===== config.mk =====
export PLATFORM = asap7
export DESIGN_NAME = fetch_decode_reg
export DESIGN_NICKNAME = d
export VERILOG_FILES = /design/src/rtl/wisc_pkg.sv /design/src/rtl/reg16.sv /design/src/rtl/sat_counter16.sv /design/src/rtl/fetch_decode_reg.sv
export SDC_FILE = /design/constraint.sdc
export NUM_CORES = 1
export LEC_CHECK = 0
export BUFFER_PORTS_ARGS = -buffer_cell BUFx4_ASAP7_75t_R
export CORE_MARGIN = 1.2
export CORE_UTILIZATION = 55
export CORNER = WC
export CTS_BUF_LIST = BUFx4_ASAP7_75t_R BUFx8_ASAP7_75t_R BUFx16f_ASAP7_75t_R
export CTS_CLUSTER_SIZE = 40
export DETAILED_ROUTE_END_ITERATION = 12
export GPL_TIMING_DRIVEN = 0
export PLACE_DENSITY = 0.85
export SLEW_MARGIN = 20
export SYNTH_ARGS = -nofsm -noshare
export SYNTH_HDL_FRONTEND = slang
export SYNTH_SLANG_ARGS = --single-unit

===== constraint.sdc =====
# times in ps, capacitances in fF
create_clock -name clk -period 770 [get_ports clk]
set_input_delay 38.5 -clock clk [delete_from_list [all_inputs] [get_ports clk]]
set_output_delay 38.5 -clock clk [all_outputs]
set_load 2 [all_outputs]

===== src/rtl/wisc_pkg.sv =====
// Shared WISC constants: word width, opcode field bounds and the special encodings.
// Used by the IF/ID pipeline register and its sub-modules.
package wisc_pkg;
    localparam int          WORD_W      = 16;
    localparam int          OP_HI       = 15;
    localparam int          OP_LO       = 11;
    localparam logic [15:0] NOP_INSTR   = 16'h0800;
    localparam logic [4:0]  HALT_OPCODE = 5'b00000;
endpackage


===== src/rtl/reg16.sv =====
// 16-bit register with synchronous active-high reset to a configurable value and a write enable.
// Latency one cycle; contents hold while write_en is low.
module reg16 #(
    parameter logic [15:0] RST_VAL = 16'h0000
) (
    input  logic        clk,
    input  logic        rst,
    input  logic        write_en,
    input  logic [15:0] wdata,
    output logic [15:0] rdata
);
    always_ff @(posedge clk) begin
        if (rst)
            rdata <= RST_VAL;
        else if (write_en)
            rdata <= wdata;
    end
endmodule


===== src/rtl/sat_counter16.sv =====
// 16-bit counter with synchronous reset that counts enabled cycles and sticks at 16'hFFFF.
// Latency one cycle; holds when en is low.
module sat_counter16 (
    input  logic        clk,
    input  logic        rst,
    input  logic        en,
    output logic [15:0] count
);
    always_ff @(posedge clk) begin
        if (rst)
            count <= 16'h0000;
        else if (en && count != 16'hFFFF)
            count <= count + 16'h0001;
    end
endmodule


===== src/rtl/fetch_decode_reg.sv =====
// IF/ID pipeline register: one-cycle capture of fetch outputs with stall hold, flush bubble,
// sticky HALT detection and a saturating stall-cycle counter.
module fetch_decode_reg
    import wisc_pkg::*;
#(
    parameter logic [15:0] NOP   = NOP_INSTR,
    parameter logic [4:0]  HALT  = HALT_OPCODE
) (
    input  logic        clk,
    input  logic        rst,
    input  logic [15:0] if_instr,
    input  logic [15:0] if_incPC,
    input  logic        if_err,
    input  logic        if_valid,
    input  logic        stall,
    input  logic        flush,
    output logic [15:0] id_instr,
    output logic [15:0] id_incPC,
    output logic        id_valid,
    output logic        id_err,
    output logic        id_halt,
    output logic        halt_seen,
    output logic [15:0] stall_count
);
    logic        write_en;
    logic        load_bubble;
    logic        valid_d;
    logic        err_d;
    logic        halt_seen_d;
    logic [15:0] instr_d;
    logic [15:0] pc_d;

    assign write_en = ~stall | flush;

    // Once HALT is in decode nothing younger may follow it until a flush squashes it.
    assign load_bubble = halt_seen | ~if_valid;

    always_comb begin
        instr_d     = if_instr;
        pc_d        = if_incPC;
        valid_d     = 1'b1;
        err_d       = if_err;
        halt_seen_d = halt_seen;
        if (flush) begin
            instr_d     = NOP;
            pc_d        = 16'h0000;
            valid_d     = 1'b0;
            err_d       = 1'b0;
            halt_seen_d = 1'b0;
        end else if (load_bubble) begin
            instr_d = NOP;
            valid_d = 1'b0;
            err_d   = 1'b0;
        end else if (if_instr[OP_HI:OP_LO] == HALT) begin
            halt_seen_d = 1'b1;
        end
    end

    reg16 #(.RST_VAL(NOP)) u_instr_reg (
        .clk      (clk),
        .rst      (rst),
        .write_en (write_en),
        .wdata    (instr_d),
        .rdata    (id_instr)
    );

    reg16 #(.RST_VAL(16'h0000)) u_pc_reg (
        .clk      (clk),
        .rst      (rst),
        .write_en (write_en),
        .wdata    (pc_d),
        .rdata    (id_incPC)
    );

    always_ff @(posedge clk) begin
        if (rst) begin
            id_valid  <= 1'b0;
            id_err    <= 1'b0;
            halt_seen <= 1'b0;
        end else if (write_en) begin
            id_valid  <= valid_d;
            id_err    <= err_d;
            halt_seen <= halt_seen_d;
        end
    end

    assign id_halt = id_valid & (id_instr[OP_HI:OP_LO] == HALT);

    sat_counter16 u_stall_cnt (
        .clk   (clk),
        .rst   (rst),
        .en    (stall & ~flush),
        .count (stall_count)
    );
endmodule


==> results of run 1 <==
[layout make-up]
class	count	area, um2	share of cell area (%)
clock buffers	8	1.18	2.66
inverters	58	2.54	5.71
multi-input cells	145	14.1	31.8
flip-flops and latches	51	14.9	33.5
well taps	54	1.57	3.54
plain buffers	13	0.948	2.13
repair buffers	91	9.20	20.7
[metal layers]
layer	vias to the layer above	share of wire, %
M1	1045	-
M2	1279	36
M3	173	43
M4	49	14
M5	0	6.5
M6	0	0
M7	-	0
[worst reg2reg max path: cells and delay by family (launching register included)]
family	cells	stage delay [ps]
and+or+nand+nor	4	276
AOI/OAI and AO/OA	1	24
DFF	1	106
[path summary, 6_finish.rpt]
kind,depth (start not counted),end
worst min-delay path,3,u_stall_cnt.count[15]
worst max-delay path,5,u_stall_cnt.count[11]
worst min register to register,1,halt_seen
worst max register to register,5,u_stall_cnt.count[11]
[power groups by stage]
stage	Combinational, mW	Clock [mW]	Sequential (mW)
2_1_floorplan	0.00803	0	0.0660
3_3_place_gp	0.0152	0	0.0661
3_5_place_dp	0.0152	0	0.0661
4_1_cts	0.0154	0.0422	0.0634
5_1_grt	0.0161	0.0436	0.0634
6_report	0.0154	0.0421	0.0634
[stage by stage]
step	utilization (%)	hold WS, ps	cells	area (um2)	total power, mW
after global routing	80.1	1.44	420	44.5	0.123
after floorplan	-	54.9	267	32.5	0.0740
after global placement	77.6	73.0	409	43.1	0.0812
after detailed placement	77.6	74.4	409	43.1	0.0813
final	80.1	1.86	420	44.5	0.121
after CTS	80.1	0.116	420	44.5	0.121
[flip-flops by register name, summed over array words and instances (netlist names)]
signal,count
u_instr_reg.rdata,16
id_valid,1
halt_seen,1
u_pc_reg.rdata,16
u_stall_cnt.count,16
id_err,1
[logic make-up after synthesis]
kind of cell    count (synthesis)  synth area share (%)
xor+xnor                        5                  2.51
simple gates                   97                  27.2
buf+inv                        71                  10.7
flops                          51                  45.8
compound gates                 43                  13.8
[what timing repair did]
action                    4_1_cts  5_1_grt
hold buffers                    3        0
hold endpoints to repair        4        0
resized for setup               0        0
[cells in the mapped netlist, types with 3 or more instances]
cell type	number	share of area, %
AND3x1_ASAP7_75t_R	10	2.7
OR3x1_ASAP7_75t_R	5	1.3
AND2x2_ASAP7_75t_R	53	14
AO21x1_ASAP7_75t_R	19	5.1
BUFx2_ASAP7_75t_R	13	2.9
AO32x1_ASAP7_75t_R	17	6.1
XNOR2x2_ASAP7_75t_R	4	2.0
NAND2x1_ASAP7_75t_R	6	1.6
OR4x1_ASAP7_75t_R	8	2.5
AND4x1_ASAP7_75t_R	3	0.94
NOR2x1_ASAP7_75t_R	5	1.3
DFFHQNx1_ASAP7_75t_R	51	46
INVx1_ASAP7_75t_R	58	7.8
==> results.cfg, run 1 <==
[power]
pwr-share-comb_pct = 12.7
power.switching_mw = 0.0259
clock_power_share_pct = 34.8
sequentialPowerShare_pct = 52.5
power_switching_share_pct = 21.4
power_per_cell_area_nw_per_um2 = 2720
ir_worst_vdd_uv = 1020
static-leakage-power_nw = 715
internal_power_mw = 0.0943

[synthesis]
synthesis.area_um2 = 32.5
synth-main-ff-cell = DFFHQNx1_ASAP7_75t_R
synthCells = 267
synth.distinct_cells = 23
async_reset_ff_share_pct = 0
yosysSeqAreaShare_pct = 45.8
yosys_register_bits = 51
synthesis.nets = 305
synth.yosys.warnings = 1
syn_area_per_cell_um2 = 0.122

[detailed_routing]
detail-route-antenna-nets = 0
routedWlPerCell_um = 1.64
wl_m3_um = 295
wirelength_um = 689
drt-vias-per-instance = 6.06
detailedRoute.firstIterationViolations = 60
wl_m4_um = 96
remaining_design_rule_violation_count = 0
vias = 2546
wl_m2_um = 251
dr.pass1.iters = 2

[global_route]
grt_start_max_net_pins = 16
use_m3_pct = 15.7
number_of_global_route_vias_before_repair = 2472
global_route.usage.total_pct = 8.40
grt_overflow_total = 0
grt_pass1_wl_um = 1090
grt.m4_usage_pct = 4.76
globalRoute.busiestLayer = M2
grt.m2_usage_pct = 17.5

[clock_tree]
tritoncts = done
root_buffer = BUFx4_ASAP7_75t_R
cts-buffers-inserted = 5
h-tree-depth = 2
cts.repair_timing.setup_buffer_count = 0
worst_skew_pair.late_latency_ps = 84
cts-root-to-sink-buffers = 2
clk_transition_reported_paths_ps = 42
clock-sinks = 51

[run]
timing.max_cap.violations = 0

[timing]
fin_setup_tns_ps = 0
final.setup.worst_slack_ps = 346
final_setup_fails = 0
slew_viol_final = 0
rsz0062_at_grt = no
final_min_period_over_clock_period_pct = 55.0
achievable-frequency_ghz = 2.36
final_number_of_hold_violating_endpoints = 0
finalClockSkew_ps = 5.58
finalWorstPathRequiredPeriod_ps = 424
worst_pin_slew_ps = 97.0
max_slew_margin_pct = 69.7

[floorplan]
dieWidth_um = 10.1
placeableCoreArea_um2 = 55.5
initial_core_util_pct = 58.6
design.die.area_um2 = 102
top_level_ports = 90
rows = 27
dieHeight_um = 10.1

[worst_setup_path]
worstPathRequired_ps = 835
setup.worst_path.start = u_stall_cnt.count[3]
cp.buffers_inverters = 0
worst-path-max-fanout = 5
r2r_setup_slack_ps = 346
rr_startpoint = u_stall_cnt.count[3]
family_with_the_most_delay_on_the_worst_path = simple AND/OR/NAND/NOR gates
timing.critical_path.mode_cell = OR4x1_ASAP7_75t_R
slowest_delay_ps = 106
setup.worst_path.start_class = flip-flop
arrival_ps = 488
worstSetupEndpointType = flip-flop
path_class = flip-flop to flip-flop
worst_path_max_delay_cell = DFFHQNx1_ASAP7_75t_R
cp_cell_sequence = OR4x1 > OR4x1 > OR4x1 > OAI21x1 > AND3x2

[final_layout]
num_antenna_cells = 0
mostFrequentLayoutCell = BUFx4_ASAP7_75t_R
drive_above_1_share_pct = 48.4
layout.nets = 403
commonest_cells_after_routing_fill_and_taps_aside = BUFx4_ASAP7_75t_R, INVx1_ASAP7_75t_R, AND2x2_ASAP7_75t_R
area_growth_syn_to_layout_pct = 36.8
fillers = 286

[placed_design]
place.gp.congestion = 0.525
placement.io_buffers = 88
pre_cts_ws_ps = 351
dpl.hpwl_um = 539

[status]
status = complete, no violations

[worst_hold_path]
hold_start = rst
min_path_type = input port to flip-flop
(Power assumes the default switching activity.)
==> inputs of run 2 (changes only) <==
Settings changed: CORE_UTILIZATION 55 to 51, PLACE_DENSITY 0.85 to 0.79.
Clock period 770 ps to 390 ps, I/O delays scaled along.
==> run 2 against run 1 <==
The run now ends with negative setup slack unresolved. Sequential power grew 97%. Largest power group unchanged. Global-route usage grew 0.19 points. Setup slack lost 360 ps. Critical path depth is the same. Non-clock buffer count grew 52. Register-to-register slack lost 360 ps. Final cell count grew 13%. Utilization shrank 2.8 points. Highest routed layer unchanged. Sequential share of layout area shrank 2.5 points. Via count grew 7.8%.
==> results.cfg, run 2 (synthesis results as in run 1) <==
[run]
timing.max_cap.violations = 0

[timing]
rsz0062_at_grt = yes
final_setup_fails = 4
hold-worst-slack_ps = 1.85
final_min_period_over_clock_period_pct = 102
max_slew_margin_pct = 69.6
finalWorstPathRequiredPeriod_ps = 400
final_number_of_hold_violating_endpoints = 0
achievable-frequency_ghz = 2.50
finalClockSkew_ps = 6.24
worst_pin_slew_ps = 97.2
slew_viol_final = 0
final.setup.worst_slack_ps = -9.75

[worst_setup_path]
worstPathRequired_ps = 455
worst_path_max_delay_cell = DFFHQNx1_ASAP7_75t_R
setup.worst_path.start_class = flip-flop
cp_cell_sequence = OR4x1 > OR4x1 > OR4x1 > OAI21x1 > AND3x2
endpoint = u_stall_cnt.count[11]
r2r_setup_slack_ps = -10
worst-path-max-fanout = 4
worstSetupEndpointType = flip-flop
path_class = flip-flop to flip-flop
setup.worst_path.start = u_stall_cnt.count[0]
worst-r2r-cell-count = 5
rr_startpoint = u_stall_cnt.count[0]
slowest_delay_ps = 90
timing.critical_path.mode_cell = OR4x1_ASAP7_75t_R
crit-reg2reg-capture = u_stall_cnt.count[11]
arrival_ps = 465

[placed_design]
dpl.hpwl_um = 531
placement.io_buffers = 88
place.gp.congestion = 0.508
detailed_place.area_um2 = 43.2
pre_cts_ws_ps = -24.4

[worst_hold_path]
hold_start = if_instr[15]
min_path_type = input port to flip-flop

[clock_tree]
clock-sinks = 51
clk_transition_reported_paths_ps = 43
cts-buffers-inserted = 5
tritoncts = done
root_buffer = BUFx4_ASAP7_75t_R
worst_skew_pair.late_latency_ps = 85
cts-root-to-sink-buffers = 2
h-tree-depth = 2

[detailed_routing]
dr.pass1.iters = 4
drt-vias-per-instance = 5.76
detailedRoute.firstIterationViolations = 21
detail-route-antenna-nets = 0
routedWlPerCell_um = 1.57
remaining_design_rule_violation_count = 0
vias = 2744
wirelength_um = 745

[floorplan]
top_level_ports = 90
rows = 29
design.die.area_um2 = 108
dieHeight_um = 10.4
initial_core_util_pct = 52.3
dieWidth_um = 10.4
placeableCoreArea_um2 = 62.2

[final_layout]
design_area_um2 = 48.0
commonest_cells_after_routing_fill_and_taps_aside = BUFx4_ASAP7_75t_R, BUFx2_ASAP7_75t_R, INVx1_ASAP7_75t_R
mostFrequentLayoutCell = BUFx4_ASAP7_75t_R
fillers = 307
reg.largest.list = u_instr_reg.rdata x16, u_pc_reg.rdata x16, u_stall_cnt.count x16
area_growth_syn_to_layout_pct = 47.8
drive_above_1_share_pct = 55.0
layout.nets = 455
num_antenna_cells = 0

[power]
power_per_cell_area_nw_per_um2 = 4670
ir_worst_vdd_uv = 2040
fin_total_pwr_mw = 0.224
static-leakage-power_nw = 769

[status]
violations_in_the_final_reports = negative setup slack
status = finished with violations

[global_route]
global_route.usage.total_pct = 8.59
number_of_global_route_vias_before_repair = 2691
grt_overflow_total = 0
grt_start_max_net_pins = 16
grt_pass1_wl_um = 1220
-- run 2: how the worst min path moves through the flow --
stage / cells past startpoint / slack (ps) / endpoint
3_3_place_gp: 2 / 56 / u_stall_cnt.count[15]
5_1_grt: 3 / 0.2 / u_instr_reg.rdata[15]
4_1_cts: 3 / 0.9 / u_instr_reg.rdata[15]
3_5_place_dp: 2 / 57 / u_stall_cnt.count[15]
6_report: 3 / 2 / u_instr_reg.rdata[15]
2_1_floorplan: 2 / 36 / halt_seen
-- run 2: timing repair --
action                                 CTS  global route
pin swaps                                1             5
resized for setup                        0             2
endpoints found under the hold margin   32             4
hold buffers                            33             4
setup buffers                           13             5
setup endpoints to repair                8             5
-- run 2: cell type report --
cell class | count | area, um2 | area share (%)
inverter | 58 | 2.54 | 5.28
buffer | 13 | 0.948 | 1.97
tap | 58 | 1.69 | 3.52
sequential | 51 | 14.9 | 31.0
clock inverter | 2 | 0.131 | 0.273
clock buffer | 6 | 0.685 | 1.43
timing repair buffer | 143 | 13.0 | 27.1
multi-input combinational | 145 | 14.2 | 29.5
-- run 2: critical path, delay by kind of cell, from the launching register on --
| family | cells | cell delay [ps] |
|---|---|---|
| compound gates | 1 | 24 |
| flops | 1 | 90 |
| simple gates | 4 | 268 |
-- run 2: per-stage QoR --
| stage | util (%) | TNS [ps] | instances |
|---|---|---|---|
| 4_1_cts | 76.2 | -6.24 | 467 |
| 2_1_floorplan | - | -6.36 | 267 |
| 3_3_place_gp | 69.5 | -68.7 | 413 |
| 6_report | 77.3 | -20.6 | 476 |
| 3_5_place_dp | 69.5 | -67.3 | 413 |
| 5_1_grt | 77.3 | -86.7 | 476 |
-- run 2: power by group --
part	internal, mW	total (mW)	switching, mW	leakage [nW]
clock	0.0264	0.0646	0.0382	13.3
combinational	0.0207	0.0350	0.0136	624
sequential	0.124	0.125	0.000773	132
total	0.171	0.224	0.0526	769
-- run 2: layer usage --
metal / up-vias / track usage, % / wire length [um] / share of wire (%)
M7: - / 0 / 0 / 0
M6: 0 / 0 / 0 / 0
M5: 0 / 3.80 / 41 / 5.5
M4: 48 / 3.92 / 75 / 10
M3: 149 / 16.0 / 338 / 45
M2: 1399 / 18.4 / 289 / 39
M1: 1148 / - / - / -
==> inputs of run 3 (changes only) <==
Settings changed: CORE_UTILIZATION 51 to 45, PLACE_DENSITY 0.79 to 0.71.
==> run 3 against run 2 <==
The run still ends with negative setup slack unresolved. Worst hold slack better by 1.9 ps. Die area up 10%. Critical path depth unchanged. Sequential share of layout area up 0.66 points. Register-to-register slack better by 6 ps. Utilization down 8.4 points. Fmax up 1.4%. Flip-flop and latch count unchanged. Largest cell class unchanged. Highest routed layer unchanged.
==> results.cfg, run 3 (synthesis results as in run 1) <==
[status]
status = finished with violations
violations_in_the_final_reports = negative setup slack

[global_route]
number_of_global_route_vias_before_repair = 2549
global_route.usage.total_pct = 7.58
grt_pass1_wl_um = 1190
grt_start_max_net_pins = 15
grt_overflow_total = 0

[timing]
max_slew_margin_pct = 69.6
finalWorstPathRequiredPeriod_ps = 394
rsz0062_at_grt = yes
final.setup.worst_slack_ps = -4.08
finalClockSkew_ps = 5.82
final_setup_fails = 2
final_number_of_hold_violating_endpoints = 0
worst_pin_slew_ps = 97.4
achievable-frequency_ghz = 2.54
slew_viol_final = 0
final_min_period_over_clock_period_pct = 101

[worst_setup_path]
worstSetupEndpointType = flip-flop
path_class = flip-flop to flip-flop
timing.critical_path.mode_cell = OR4x1_ASAP7_75t_R
cp.buffers_inverters = 0
worst-path-max-fanout = 4
r2r_setup_slack_ps = -4
slowest_delay_ps = 90
worst_path_max_delay_cell = DFFHQNx1_ASAP7_75t_R
cp_cell_sequence = OR4x1 > OR4x1 > OR4x1 > OAI21x1 > AND3x2
arrival_ps = 458
worstPathRequired_ps = 453
setup.worst_path.start_class = flip-flop
family_with_the_most_delay_on_the_worst_path = simple AND/OR/NAND/NOR gates
setup.worst_path.start = u_stall_cnt.count[4]
rr_startpoint = u_stall_cnt.count[4]

[final_layout]
drive_above_1_share_pct = 53.5
num_antenna_cells = 0
mostFrequentLayoutCell = BUFx4_ASAP7_75t_R
layout.nets = 441
reg.largest.list = u_instr_reg.rdata x16, u_pc_reg.rdata x16, u_stall_cnt.count x16
commonest_cells_after_routing_fill_and_taps_aside = BUFx4_ASAP7_75t_R, INVx1_ASAP7_75t_R, BUFx2_ASAP7_75t_R, AND2x2_ASAP7_75t_R, DFFHQNx1_ASAP7_75t_R
area_growth_syn_to_layout_pct = 44.7

[placed_design]
placement.io_buffers = 88
pre_cts_ws_ps = -22.1
place.gp.congestion = 0.499
dpl.hpwl_um = 545

[power]
fin_total_pwr_mw = 0.220
internal_power_mw = 0.169
clock_power_share_pct = 28.1
pwr-share-comb_pct = 15.2
power.switching_mw = 0.0502
sequentialPowerShare_pct = 56.7
static-leakage-power_nw = 753
power_switching_share_pct = 22.8
ir_worst_vdd_uv = 1750
power_per_cell_area_nw_per_um2 = 4680

[floorplan]
dieHeight_um = 10.9
dieWidth_um = 10.9
top_level_ports = 90
initial_core_util_pct = 47.6
placeableCoreArea_um2 = 68.2
design.die.area_um2 = 119
rows = 30

[detailed_routing]
wirelength_um = 751
dr.pass1.iters = 3
vias = 2701
remaining_design_rule_violation_count = 0
detail-route-antenna-nets = 0
routedWlPerCell_um = 1.62
wl_m2_um = 309
wl_m3_um = 327
wl_m4_um = 81
detailedRoute.firstIterationViolations = 71
drt-vias-per-instance = 5.82

[run]
timing.max_cap.violations = 0

[clock_tree]
cts-root-to-sink-buffers = 2
tritoncts = done
clock-sinks = 51
cts-buffers-inserted = 5
clk_transition_reported_paths_ps = 39
root_buffer = BUFx4_ASAP7_75t_R
worst_skew_pair.late_latency_ps = 83
h-tree-depth = 2

[worst_hold_path]
min_path_type = input port to flip-flop
hold_start = if_incPC[7]
## run 3: tightest hold or removal path, delay by kind of cell
| family | cells | cell delay [ps] |
|---|---|---|
| buffers and inverters | 1 | 34 |
| AOI/OAI and AO/OA | 1 | 30 |
| and+or+nand+nor | 1 | 27 |
## run 3: final timing paths
kind | endpoint | cells after the start
max | u_stall_cnt.count[11] | 5
min | u_pc_reg.rdata[7] | 3
max reg2reg | u_stall_cnt.count[11] | 5
min reg2reg | u_stall_cnt.count[15] | 2
## run 3: per-layer routing
metal | GRT usage, % | share of wire [%] | vias up
M7 | 0 | 0 | -
M6 | 0 | 0 | 0
M5 | 2.55 | 4.4 | 0
M4 | 3.99 | 11 | 44
M3 | 13.8 | 44 | 177
M2 | 16.7 | 41 | 1360
M1 | - | - | 1120
## run 3: power groups by stage
| stage | Combinational [mW] | Clock [mW] | Sequential (mW) |
|---|---|---|---|
| after floorplan | 0.0156 | 0 | 0.130 |
| after global placement | 0.0297 | 0 | 0.130 |
| after detailed placement | 0.0297 | 0 | 0.130 |
| after CTS | 0.0324 | 0.0627 | 0.125 |
| after global routing | 0.0351 | 0.0663 | 0.125 |
| final | 0.0335 | 0.0619 | 0.125 |
## run 3: cell type report
class,instances,area (um2)
fillers,399,21.2
flip-flops and latches,51,14.9
multi-input cells,145,14.2
repair buffers,129,12.0
inverters,58,2.54
well taps,60,1.75
plain buffers,13,0.948
clock buffers,7,0.714
clock inverters,1,0.0583
## run 3: timing repair
| action | 4_1_cts | 5_1_grt |
|---|---|---|
| setup endpoints to repair | 7 | 4 |
| pin swaps | 3 | 5 |
| gates cloned | 0 | 0 |
| gates resized for setup | 0 | 1 |
| hold buffers | 16 | 9 |
| hold endpoints to repair | 15 | 9 |
| setup buffers | 13 | 3 |
## run 3: stage by stage
stage | area [um2] | TNS (ps) | cells | util (%) | hold WS, ps
finish | 47.0 | -5.21 | 464 | 68.9 | 3.78
global route | 47.0 | -28.0 | 464 | 68.9 | 1.40
CTS | 46.1 | -4.18 | 452 | 67.6 | 0.0210
detailed placement | 43.2 | -64.4 | 415 | 63.4 | 58.2
global placement | 43.2 | -68.4 | 415 | 63.4 | 57.0
floorplan | 32.5 | -6.36 | 267 | - | 35.9
